File: src/rtl/mem_stage.sv
// -----------------------------------------------------------------------------
// mem_stage -- MEM pipeline stage with a registered data-memory handshake.
//
// Sits between the EX/MEM register (inputs *_i) and the MEM/WB register
// (outputs *_o, held in this module). Loads and stores are issued to an external
// data memory through a req/ack handshake. The pipeline is frozen (stall_o)
// until the access completes.
//
// Ports
//   clk, reset             clock (rising edge), asynchronous active-low reset
//   MemtoReg_i, Jump_i, Branch_i, MemRead_i, MemWrite_i, RegWrite_i,
//   zero_flag_i            control fields from EX/MEM (Jump_i is unused here)
//   PC_beq_i, alu_result_i, ReadData2_i, inst_i, WriteRegister_i
//                          data fields from EX/MEM
//   dmem_req, dmem_we, dmem_addr, dmem_wdata
//                          registered data-memory request
//   dmem_ack, dmem_rdata   memory completion and load data (ack cycle)
//   stall_o                freezes PC, IF/ID, ID/EX and EX/MEM
//   PCSrc_o, PC_beq_o      branch redirect and target (combinational)
//   MemtoReg_o, RegWrite_o, ReadData_o, alu_result_o, inst_o,
//   WriteRegister_o        MEM/WB register
//   misalign_o             one-cycle misaligned-access flag
//
// Configuration macro: MEM_MISALIGN_TRAP_EN
//   defined   : a misaligned memory op is dropped, a bubble is written back
//               and misalign_o pulses for one cycle.
//   undefined : dmem_addr[1:0] is forced to 00, the access proceeds and
//               misalign_o is tied 0.
// -----------------------------------------------------------------------------
module mem_stage (
  input  logic        clk,
  input  logic        reset,
  // EX/MEM control
  input  logic [1:0]  MemtoReg_i,
  input  logic        Jump_i,
  input  logic        Branch_i,
  input  logic        MemRead_i,
  input  logic        MemWrite_i,
  input  logic        RegWrite_i,
  input  logic        zero_flag_i,
  // EX/MEM data
  input  logic [31:0] PC_beq_i,
  input  logic [31:0] alu_result_i,
  input  logic [31:0] ReadData2_i,
  input  logic [31:0] inst_i,
  input  logic [4:0]  WriteRegister_i,
  // data memory
  output logic        dmem_req,
  output logic        dmem_we,
  output logic [31:0] dmem_addr,
  output logic [31:0] dmem_wdata,
  input  logic        dmem_ack,
  input  logic [31:0] dmem_rdata,
  // pipeline control
  output logic        stall_o,
  output logic        PCSrc_o,
  output logic [31:0] PC_beq_o,
  // MEM/WB register
  output logic [1:0]  MemtoReg_o,
  output logic        RegWrite_o,
  output logic [31:0] ReadData_o,
  output logic [31:0] alu_result_o,
  output logic [31:0] inst_o,
  output logic [4:0]  WriteRegister_o,
  output logic        misalign_o
);

  typedef enum logic [1:0] {IDLE, BUSY, DONE} state_t;

  state_t      state;
  logic [31:0] rdata_q;   // load data captured in the ack cycle
  logic        mem_op;
  logic        trap;

  // Jumps are resolved upstream; the field only travels through the pipe.
  logic unused_jump;
  assign unused_jump = Jump_i;

  // A set MemWrite_i wins over MemRead_i, so both set is a write.
  assign mem_op = MemRead_i | MemWrite_i;

`ifdef MEM_MISALIGN_TRAP_EN
  logic misalign_q;
  assign trap       = mem_op & (alu_result_i[1:0] != 2'b00);
  assign misalign_o = misalign_q;
`else
  assign trap       = 1'b0;
  assign misalign_o = 1'b0;
`endif

  // Stall in the detect cycle and for every cycle spent waiting for ack.
  // Gated by reset so a held memory op cannot freeze a pipeline being reset.
  assign stall_o  = reset & (((state == IDLE) & mem_op & ~trap) | (state == BUSY));
  assign PCSrc_o  = Branch_i & zero_flag_i & ~stall_o;
  assign PC_beq_o = PC_beq_i;

  // NOTE: every register here is sequential state, so all assignments are
  // non-blocking; blocking assignments would let later statements observe
  // same-edge updates and break the register semantics.
  always_ff @(posedge clk or negedge reset) begin
    if (!reset) begin
      state           <= IDLE;
      dmem_req        <= 1'b0;
      dmem_we         <= 1'b0;
      dmem_addr       <= '0;
      dmem_wdata      <= '0;
      rdata_q         <= '0;
      MemtoReg_o      <= '0;
      RegWrite_o      <= 1'b0;
      ReadData_o      <= '0;
      alu_result_o    <= '0;
      inst_o          <= '0;
      WriteRegister_o <= '0;
`ifdef MEM_MISALIGN_TRAP_EN
      misalign_q      <= 1'b0;
`endif
    end else begin
`ifdef MEM_MISALIGN_TRAP_EN
      misalign_q <= trap & (state == IDLE);
`endif
      unique case (state)
        IDLE: begin
          if (mem_op && !trap) begin
            state      <= BUSY;
            dmem_req   <= 1'b1;
            dmem_we    <= MemWrite_i;
            dmem_wdata <= ReadData2_i;
            rdata_q    <= '0;
`ifdef MEM_MISALIGN_TRAP_EN
            dmem_addr  <= alu_result_i;
`else
            dmem_addr  <= {alu_result_i[31:2], 2'b00};
`endif
          end
          if (mem_op) begin
            // Either the detect cycle of an access (stalling) or a trapped
            // misaligned op: write back a bubble.
            MemtoReg_o      <= '0;
            RegWrite_o      <= 1'b0;
            ReadData_o      <= '0;
            alu_result_o    <= '0;
            inst_o          <= '0;
            WriteRegister_o <= '0;
          end else begin
            MemtoReg_o      <= MemtoReg_i;
            RegWrite_o      <= RegWrite_i;
            ReadData_o      <= '0;
            alu_result_o    <= alu_result_i;
            inst_o          <= inst_i;
            WriteRegister_o <= WriteRegister_i;
          end
        end

        BUSY: begin
          MemtoReg_o      <= '0;
          RegWrite_o      <= 1'b0;
          ReadData_o      <= '0;
          alu_result_o    <= '0;
          inst_o          <= '0;
          WriteRegister_o <= '0;
          if (dmem_ack) begin
            state      <= DONE;
            dmem_req   <= 1'b0;
            dmem_we    <= 1'b0;
            dmem_addr  <= '0;
            dmem_wdata <= '0;
            rdata_q    <= dmem_we ? 32'h0 : dmem_rdata;
          end
        end

        DONE: begin
          // Upstream was frozen, so the inputs are still those of the access.
          state           <= IDLE;
          MemtoReg_o      <= MemtoReg_i;
          RegWrite_o      <= RegWrite_i;
          ReadData_o      <= rdata_q;
          alu_result_o    <= alu_result_i;
          inst_o          <= inst_i;
          WriteRegister_o <= WriteRegister_i;
        end

        default: state <= IDLE;
      endcase
    end
  end

endmodule

File: config.mk
export PLATFORM = asap7
export DESIGN_NAME = mem_stage
export DESIGN_NICKNAME = d
export VERILOG_FILES = /design/src/rtl/mem_stage.sv
export SDC_FILE = /design/constraint.sdc
export NUM_CORES = 1
export LEC_CHECK = 0
export BUFFER_PORTS_ARGS = -buffer_cell BUFx2_ASAP7_75t_R
export CAP_MARGIN = 15
export CORE_UTILIZATION = 55
export CORNER = TC
export CTS_BUF_LIST = BUFx4_ASAP7_75t_R
export DETAILED_ROUTE_END_ITERATION = 6
export PLACE_DENSITY = 0.88
export SYNTH_ARGS = -nofsm -noshare
export SYNTH_HDL_FRONTEND = slang
export SYNTH_SLANG_ARGS = --single-unit
File: constraint.sdc
# times in ps, capacitances in fF
create_clock -name clk -period 610 [get_ports clk]
set_input_delay 61 -clock clk [delete_from_list [all_inputs] [get_ports clk]]
set_output_delay 61 -clock clk [all_outputs]
set_load 5 [all_outputs]
==> results of run 1 <==
## power groups by stage
stage / registers (mW) / clock network (mW) / logic, mW
detailed placement: 0.536 / 0 / 0.676
floorplan: 0.524 / 0 / 0.549
global route: 0.535 / 0.281 / 0.731
CTS: 0.528 / 0.265 / 0.694
finish: 0.530 / 0.266 / 0.706
global placement: 0.534 / 0 / 0.669
## critical path: stages (launching register included)
cell and delay (ps):
DFFASRHQNx1 150, INVx1 38, BUFx2 40
## sequential cells by signal (all words and copies together) (netlist names)
signal,flops
dmem_req,1
dmem_we,1
rdata_q,32
RegWrite_o,1
MemtoReg_o,2
dmem_addr,30
inst_o,32
alu_result_o,32
WriteRegister_o,5
dmem_wdata,32
state,2
ReadData_o,32
## layout make-up
cell class              count  area, um^2  share of cell area, %
clock buffers              46        4.69                   2.84
clock inverters             3       0.175                  0.106
inverters                 203        8.92                   5.39
multi-input cells         244        29.2                   17.6
flip-flops and latches    202        76.6                   46.3
well taps                 108        3.15                   1.90
tie cells                 205        8.97                   5.42
repair buffers            460        33.7                   20.4
## cell usage in the layout, fill, tap and decap left out
cell type / netlist / routed
NAND2x1: 35 / 35
BUFx3: 8 / 5
INVx3: 1 / 1
TIEHIx1: 1 / 202
INVx2: 0 / 4
NOR2x1: 2 / 2
AND3x4: 1 / 1
AO21x2: 1 / 1
OA21x2: 1 / 1
AOI21x1: 1 / 1
OR3x1: 1 / 1
OA211x2: 33 / 33
TIELOx1: 1 / 3
BUFx6f: 2 / 1
BUFx2: 76 / 453
BUFx5: 0 / 1
BUFx4: 0 / 46
AO22x2: 60 / 60
INVx1: 202 / 201
AO32x1: 105 / 105
OAI21x1: 2 / 2
DFFASRHQNx1: 202 / 202
AO22x1: 2 / 2
## synth_stat cells, drive strengths merged, types with 2 or more instances
| cell type | instances |
|---|---|
| NAND2 | 35 |
| AO22 | 62 |
| OA211 | 33 |
| NOR2 | 2 |
| BUF | 91 |
| INV | 203 |
| AO32 | 105 |
| OAI21 | 2 |
| DFFASRHQN | 202 |
## routing by layer
metal  share of wire [%]  wire, um  vias up
M7                     0         0        -
M6                  0.13         4        0
M5                   5.5       176       28
M4                    18       573      241
M3                    50      1590     1165
M2                    27       855     5191
M1                     -         -     3464
## metrics by stage
stage                     cells  instance area (um^2)
after detailed placement   1280                   150
after global placement     1280                   150
after floorplan             945                   131
after global routing       1471                   165
final                      1471                   165
after CTS                  1470                   165
## worst min path at each step
stage | endpoint | cells past startpoint | slack (ps) | from
2_1_floorplan | MemtoReg_o[0] | 0 | 40 | reset
3_3_place_gp | dmem_req | 1 | 57 | dmem_req
3_5_place_dp | dmem_req | 1 | 58 | dmem_req
4_1_cts | inst_o[22] | 3 | 4 | inst_i[22]
5_1_grt | inst_o[28] | 3 | 0.6 | inst_i[28]
6_report | inst_o[28] | 3 | 5 | inst_i[28]
## kinds of logic (layout without fill, tap and decap cells)
logic type / Yosys count / in the layout / synth area share [%]
buffers and inverters: 294 / 712 / 13.1
AOI/OAI and AO/OA: 205 / 205 / 21.1
DFF: 202 / 202 / 62.8
and+or+nand+nor: 39 / 39 / 2.90
other: 2 / 205 / 0.0718
## timing repair
item | CTS | global route
hold buffers | 141 | 1
endpoints found under the hold margin | 213 | 1
resized for setup | 0 | 0
==> out/metrics.cfg, run 1 <==
[grt]
grtUsageTotal_pct=13.3
grt_busiest_layer=M2
grt-ovfl-total=0
use_m3_pct=27.7
use_m2_pct=28.3
grt_pass1_vias=9427
use_m4_pct=5.17
grt_pass1_wl_um=4890
grt_max_degree=97

[clocking]
clkTransAtPathRegs_ps=20
cts_tree=built
clk_latency_ps=90
cts_sinks=202
cts-buffers-inserted=34
clk_path_buf_depth=3
cts_htree_levels=2
root_buffer=BUFx4
cts_setup_buffers=0

[sta]
relSlewSlack_pct=14.4
setup_ws_ps=221
worst_pin_slew_ps=274
hold_ws_ps=5.44
setup_viol=0
period_share_pct=63.8
grt_setup_unrepaired=false
fmax_mhz=2570
finClkSkew_ps=7.41
maxSlewViolCount=0
min_period_ps=389
finalHoldViolCount=0
tns_ps=0

[critical_path]
cp.arrival_ps=328
r2r_start=state[0]
path_max_fanout=33
crit_path_start_kind=flop
reg2reg_slack_ps=225
crit_start=dmem_we
crit_required_ps=549
end_kind=output pin
reg2regPathDepth=5
regToRegEndpoint=dmem_addr[14]
cp-endpoint=dmem_we
setup.worst_path.class=reg2out

[pwr]
clkPwrFrac_pct=17.7
powerDensity_nw_per_um2=9080
ir_worst_vdd_uv=3050
switchingPower_mw=0.644
finalPower_mw=1.50
p_leak_nw=104
p_int_mw=0.857
comb_power_share_pct=47.0
pwr-share-seq_pct=35.3
p_sw_share_pct=42.9

[synth]
synth_flop_cell=DFFASRHQNx1
synth_warnings=1
yosysTopAreaCellShare_pct=62.8
synthCells=742
ys_seq_area_share_pct=62.8
ys_ff_latch=202
synth_top_cells_by_area=DFFASRHQNx1 (63%), AO32x1 (10%), INVx1 (7.2%)
syn_avg_cell_area_um2=0.164
synth.largest_area_cell=DFFASRHQNx1
synth_cell_type_count=21
synth-async-reset-ratio_pct=100
syn_area_um2=122

[hold_path]
hold_class=in2reg

[run_status]
status=finished clean

[placement]
port_buffers=312
dp_slack_ps=222
gp_congestion=0.566
hpwl_um=1990

[route]
wl_per_cell_um=2.18
drc=0
drtAntennaViolNets=0
drtIter0Drc=232
drt-vias-per-instance=6.86
routed-via-count=10089
wl_um=3200
first_pass_iters=4

[die]
fp.coreArea_um2=217
start_util_pct=56.3
fp.dieH_um=16.9
rows=54
die_w_um=16.9
ios=381
die_area_um2=285

[finish]
finish.utilization_pct=76.4
nNetsFinal=1526
drive_above_1_share_pct=44.5
areaGrowthSynthToFinish_pct=35.7
n_antenna_cell=0
fillers=830

[flow_run]
maxCapViolations=0

No activity file was read; power rests on OpenSTA's default activity.
==> inputs of run 2 (changes only) <==
--- a/config.mk
+++ b/config.mk
@@ -7,11 +7,11 @@
 export LEC_CHECK = 0
 export BUFFER_PORTS_ARGS = -buffer_cell BUFx2_ASAP7_75t_R
 export CAP_MARGIN = 15
-export CORE_UTILIZATION = 55
+export CORE_UTILIZATION = 46
 export CORNER = TC
 export CTS_BUF_LIST = BUFx4_ASAP7_75t_R
 export DETAILED_ROUTE_END_ITERATION = 6
-export PLACE_DENSITY = 0.88
+export PLACE_DENSITY = 0.79
 export SYNTH_ARGS = -nofsm -noshare
 export SYNTH_HDL_FRONTEND = slang
 export SYNTH_SLANG_ARGS = --single-unit
==> constraint.sdc (replaced) <==
# times in ps, capacitances in fF
create_clock -name clk -period 330 [get_ports clk]
set_input_delay 33 -clock clk [delete_from_list [all_inputs] [get_ports clk]]
set_output_delay 33 -clock clk [all_outputs]
set_load 5 [all_outputs]
==> out/metrics.cfg, run 2 (same netlist as run 1, synthesis figures left out) <==
[pwr]
clkPwrFrac_pct=17.8  ; was 17.7%
pwr-share-seq_pct=31.7  ; was 35.3%
ir_worst_vdd_uv=9060  ; was 3050 uV
switchingPower_mw=1.29  ; was 0.644 mW
p_sw_share_pct=42.0  ; was 42.9%
powerDensity_nw_per_um2=16200  ; was 9080 nW/um^2
p_int_mw=1.78  ; was 0.857 mW
comb_power_share_pct=50.5  ; was 47.0%
p_leak_nw=132  ; was 104 nW

[sta]
fmax_mhz=3140
worst_pin_slew_ps=184  ; was 274 ps
finalHoldViolCount=0  ; unchanged
min_period_ps=319
period_share_pct=96.6
hold_ws_ps=2.95  ; was 5.44 ps
relSlewSlack_pct=42.6  ; was 14.4%
setup_ws_ps=11.3  ; was 221 ps
tns_ps=0  ; unchanged
setup_viol=0  ; unchanged
finClkSkew_ps=6.29  ; was 7.41 ps
maxSlewViolCount=0  ; unchanged
grt_setup_unrepaired=false  ; unchanged

[flow_run]
maxCapViolations=0  ; unchanged

[finish]
layout_common_cells=BUFx2 (757), DFFASRHQNx1 (202), TIEHIx1 (202)  ; was BUFx2 (453), DFFASRHQNx1 (202), TIEHIx1 (202)
final_common_cell=BUFx2  ; unchanged
seqCellArea_um2=76.6  ; unchanged
nNetsFinal=1841  ; was 1526
stdcell_area_um2=190  ; was 165 um^2
fillers=1038  ; was 830
drive_above_1_share_pct=55.1  ; was 44.5%
areaGrowthSynthToFinish_pct=55.7  ; was 35.7%
n_antenna_cell=0  ; unchanged
multi_input_area_um2=29.2  ; unchanged

[clocking]
cts_sinks=202  ; unchanged
clk_latency_ps=91  ; was 90 ps
cts_tree=built  ; unchanged
cts-buffers-inserted=37  ; was 34
cts_htree_levels=2  ; unchanged
clk_path_buf_depth=3  ; unchanged
root_buffer=BUFx4  ; unchanged
clkTransAtPathRegs_ps=17  ; was 20 ps

[route]
m2Wirelength_um=1060  ; was 855 um
routed-via-count=11668  ; was 10089
wl_um=3800  ; was 3200 um
m3_length_um=1980  ; was 1590 um
first_pass_iters=6  ; was 4
drc=0  ; unchanged
drtIter0Drc=340  ; was 232
drtAntennaViolNets=0  ; unchanged
drt-vias-per-instance=6.48  ; was 6.86
wl_m4_um=536  ; was 573 um
wl_per_cell_um=2.11  ; was 2.18 um

[die]
fp.coreArea_um2=258  ; was 217 um^2
die_w_um=18.3  ; was 16.9 um
rows=59  ; was 54
start_util_pct=47.2  ; was 56.3%
fp.dieH_um=18.3  ; was 16.9 um
die_area_um2=334  ; was 285 um^2
ios=381  ; unchanged

[grt]
grt-ovfl-total=0  ; unchanged
grt_max_degree=106  ; was 97
grt_pass1_vias=10096  ; was 9427
grtUsageTotal_pct=11.7  ; was 13.3%
grt_pass1_wl_um=5140  ; was 4890 um

[critical_path]
path_max_fanout=41  ; was 33
crit_chain=BUFx6f > AOI21x1 > NOR2x1 > BUFx2  ; was INVx1 > BUFx2
crit_path_start_kind=flop  ; unchanged
critPathTopFamily=flip-flops  ; unchanged
cp_num_buf_inv=2  ; unchanged
crit_required_ps=297  ; was 549 ps
cp.arrival_ps=286  ; was 328 ps
setup.worst_path.class=reg2out  ; unchanged
end_kind=output pin  ; unchanged
slowest_stage=DFFASRHQNx1  ; unchanged
max_stage_delay_ps=67  ; was 150 ps

[placement]
port_buffers=312  ; unchanged
dp_slack_ps=44.2  ; was 222 ps
hpwl_um=2030  ; was 1990 um
gp_congestion=0.552  ; was 0.566
detailed_place.area_um2=151  ; was 150 um^2

[hold_path]
hold_class=in2reg  ; unchanged

[run_status]
status=finished clean  ; unchanged

-- run 2: cell count changes in the layout (fill, tap and decap cells not counted), sizes merged --
| cell | delta |
|---|---|
| BUF | +318 |
| INV | +1 |
-- run 2: per-layer routing --
layer	vias to the layer above	global-route usage [%]	share of wire [%]
M1	4098	-	-
M2	6079	24.5	28
M3	1190	23.8	52
M4	275	4.69	14
M5	24	4.36	5.7
M6	2	0.256	0.16
M7	-	0	0
-- run 2: final cells by class --
class / count / share of cell area, %
tap: 118 / 1.81
tie: 205 / 4.73
inverter: 203 / 4.70
multi-input combinational: 244 / 15.4
clock buffer: 52 / 2.80
sequential: 202 / 40.4
clock inverter: 4 / 0.138
timing repair buffer: 772 / 30.1
-- run 2: final timing paths --
check | start | end | slack (ps) | depth (start not counted)
setup / recovery | state[0] | PCSrc_o | 11 | 4
hold / removal | dmem_ack | state[0] | 3 | 5
setup reg to reg | state[1] | alu_result_o[21] | 46 | 5
hold reg to reg | dmem_req | dmem_req | 60 | 1
max in group asynchronous | reset | dmem_wdata[6] | 256 | 4
min in group asynchronous | reset | inst_o[8] | 6 | 4
-- run 2: what timing repair did --
item / 4_1_cts / 5_1_grt
endpoints found under the hold margin: 194 / 77
resized for setup: 2 / 2
setup buffers: 1 / 0
gates cloned: 0 / 0
hold buffers: 273 / 173
setup endpoints to repair: 2 / 1
-- run 2: power by group through the flow --
stage	Combinational [mW]	Sequential (mW)	Clock [mW]
floorplan	1.01	0.968	0
global placement	1.27	0.981	0
detailed placement	1.28	0.985	0
CTS	1.43	0.965	0.539
global route	1.60	0.981	0.573
finish	1.55	0.973	0.547
-- run 2: worst register-to-register path: stages, from the launching register on --
cell and delay [ps]:
DFFASRHQNx1 85, INVx2 19, OA21x2 56, BUFx3 48, AO32x1 38, BUFx2 20
-- run 2: metrics by stage --
step	total power [mW]	util (%)	cells
floorplan	1.98	-	945
global placement	2.25	58.7	1297
detailed placement	2.27	58.7	1297
CTS	2.93	68.6	1627
global route	3.16	73.5	1800
finish	3.07	73.5	1800
==> inputs of run 3 (changes only) <==
==> constraint.sdc (replaced) <==
# times in ps, capacitances in fF
create_clock -name clk -period 330 [get_ports clk]
set_input_delay 16.5 -clock clk [delete_from_list [all_inputs] [get_ports clk]]
set_output_delay 16.5 -clock clk [all_outputs]
set_load 5 [all_outputs]
==> out/metrics.cfg, run 3 (same netlist as run 1, synthesis figures left out) <==
[pwr]
comb_power_share_pct=51.0  ; was 50.5%
p_int_mw=1.80  ; was 1.78 mW
clkPwrFrac_pct=17.6  ; was 17.8%
powerDensity_nw_per_um2=15600  ; was 16200 nW/um^2
pwr-share-seq_pct=31.5  ; was 31.7%
p_leak_nw=141  ; was 132 nW
switchingPower_mw=1.32  ; was 1.29 mW
ir_worst_vdd_uv=11000  ; was 9060 uV
p_sw_share_pct=42.2  ; was 42.0%

[die]
die_area_um2=334  ; unchanged
ios=381  ; unchanged
die_w_um=18.3  ; unchanged
start_util_pct=47.2  ; unchanged
fp.dieH_um=18.3  ; unchanged
fp.coreArea_um2=258  ; unchanged
rows=59  ; unchanged

[grt]
grtUsageTotal_pct=11.8  ; was 11.7%
grt-ovfl-total=0  ; unchanged
grt_max_degree=106  ; unchanged
grt_pass1_vias=9937  ; was 10096
grt_pass1_wl_um=5160  ; was 5140 um

[run_status]
status=finished clean  ; unchanged

[route]
wl_um=4250  ; was 3800 um
drc=0  ; unchanged
routed-via-count=12503  ; was 11668
drtAntennaViolNets=0  ; unchanged
drtIter0Drc=266  ; was 340
m2Wirelength_um=1130  ; was 1060 um
drt-vias-per-instance=6.44  ; was 6.48
wl_per_cell_um=2.19  ; was 2.11 um
wl_m4_um=633  ; was 536 um
m3_length_um=2230  ; was 1980 um
first_pass_iters=4  ; was 6

[critical_path]
slowest_stage=DFFASRHQNx1  ; unchanged
crit_required_ps=314  ; was 297 ps
regToRegEndpoint=inst_o[27]  ; was alu_result_o[21]
r2r_start=state[1]  ; unchanged
reg2reg_slack_ps=39  ; was 46 ps
critPathTopFamily=flip-flops  ; unchanged
reg2regPathDepth=5  ; unchanged
end_kind=output pin  ; unchanged
setup.worst_path.class=reg2out  ; unchanged
max_stage_delay_ps=87  ; was 67 ps
cp.arrival_ps=300  ; was 286 ps
crit_chain=BUFx3 > AOI21x1 > NOR2x1 > BUFx2  ; was BUFx6f > AOI21x1 > NOR2x1 > BUFx2
crit_path_start_kind=flop  ; unchanged
cp_num_buf_inv=2  ; unchanged
path_max_fanout=16  ; was 41

[finish]
final_common_cell=BUFx2  ; unchanged
areaGrowthSynthToFinish_pct=63.9  ; was 55.7%
nNetsFinal=1981  ; was 1841
finish.utilization_pct=77.4  ; was 73.5%
layout_common_cells=BUFx2 (896), DFFASRHQNx1 (202), TIEHIx1 (202)  ; was BUFx2 (757), DFFASRHQNx1 (202), TIEHIx1 (202)
finalNonFillerCells=1941  ; was 1800
drive_above_1_share_pct=58.5  ; was 55.1%
fillers=910  ; was 1038
stdcell_area_um2=200  ; was 190 um^2
n_antenna_cell=0  ; unchanged

[sta]
relSlewSlack_pct=42.8  ; was 42.6%
worst_pin_slew_ps=183  ; was 184 ps
tns_ps=0  ; unchanged
setup_viol=0  ; unchanged
finClkSkew_ps=6.13  ; was 6.29 ps
fmax_mhz=3160  ; was 3140 MHz
grt_setup_unrepaired=false  ; unchanged
period_share_pct=96.0  ; was 96.6%
finalHoldViolCount=0  ; unchanged
min_period_ps=317  ; was 319 ps
maxSlewViolCount=0  ; unchanged

[placement]
port_buffers=312  ; unchanged
hpwl_um=2020  ; was 2030 um
dp_cells=1299  ; was 1297
detailed_place.area_um2=151  ; about the same
gp_congestion=0.551  ; was 0.552

[clocking]
post_cts_resized=0  ; was 2
clk_path_buf_depth=3  ; unchanged
clk_latency_ps=90  ; was 91 ps
root_buffer=BUFx4  ; unchanged
cts_hold_buf=274  ; was 273
cts_setup_buffers=0  ; was 1
cts_htree_levels=2  ; unchanged
cts-buffers-inserted=37  ; unchanged
cts_sinks=202  ; unchanged
cts_tree=built  ; unchanged
clkTransAtPathRegs_ps=19  ; was 17 ps

[flow_run]
maxCapViolations=0  ; unchanged

[hold_path]
hold_class=in2async  ; was in2reg

==> run 3: cell count changes in the layout (fill, tap and decap cells not counted) <==
| cell | previous run | this run |
|---|---|---|
| BUFx3 | 5 | 11 |
| BUFx2 | 757 | 896 |
| BUFx6f | 9 | 4 |
| BUFx4 | 52 | 53 |
| INVx4 | 1 | 0 |
| INVx3 | 1 | 2 |
==> run 3: power by group through the flow <==
stage | Combinational (mW) | Clock (mW) | Sequential [mW]
6_report | 1.59 | 0.548 | 0.982
3_3_place_gp | 1.27 | 0 | 0.982
5_1_grt | 1.64 | 0.572 | 0.991
3_5_place_dp | 1.28 | 0 | 0.988
4_1_cts | 1.41 | 0.544 | 0.973
2_1_floorplan | 1.01 | 0 | 0.968
==> run 3: layer usage <==
layer | vias up | GRT usage [%]
M6 | 2 | 0.256
M7 | - | 0
M5 | 24 | 4.12
M3 | 1470 | 24.1
M1 | 4379 | -
M2 | 6340 | 24.9
M4 | 288 | 4.64
==> run 3: worst max-delay path by stage <==
| stage | startpoint | endpoint | cells after the start |
|---|---|---|---|
| after global placement | state[1] | inst_o[22] | 4 |
| after floorplan | state[1] | alu_result_o[0] | 4 |
| after detailed placement | state[1] | inst_o[1] | 4 |
| after CTS | state[0] | PCSrc_o | 4 |
| after global routing | state[0] | PCSrc_o | 4 |
| final | state[0] | PCSrc_o | 4 |
==> run 3: layout make-up <==
cell class                 count  area [um^2]  area share, %
clock inverter                 4        0.248          0.124
inverter                     203         8.92           4.47
tie                          205         8.97           4.49
multi-input combinational    244         29.2           14.6
clock buffer                  53         5.41           2.71
tap                          118         3.44           1.72
sequential                   202         76.6           38.3
timing repair buffer         912         67.0           33.5
==> run 3: through the flow <==
step,worst slack (ps),hold WS [ps],power [mW]
floorplan,105,-4.66,1.98
global placement,70.1,22.3,2.25
detailed placement,64.9,22.1,2.26
CTS,15.1,-54.9,2.93
global route,2.12,-0.147,3.20
finish,13.2,1.92,3.12
==> run 3: worst register-to-register path, delay by kind of cell (launching register included) <==
family	cells	stage delay, ps
buffers and inverters	3	93
AO/OA/AOI/OAI	2	94
flip-flops	1	85
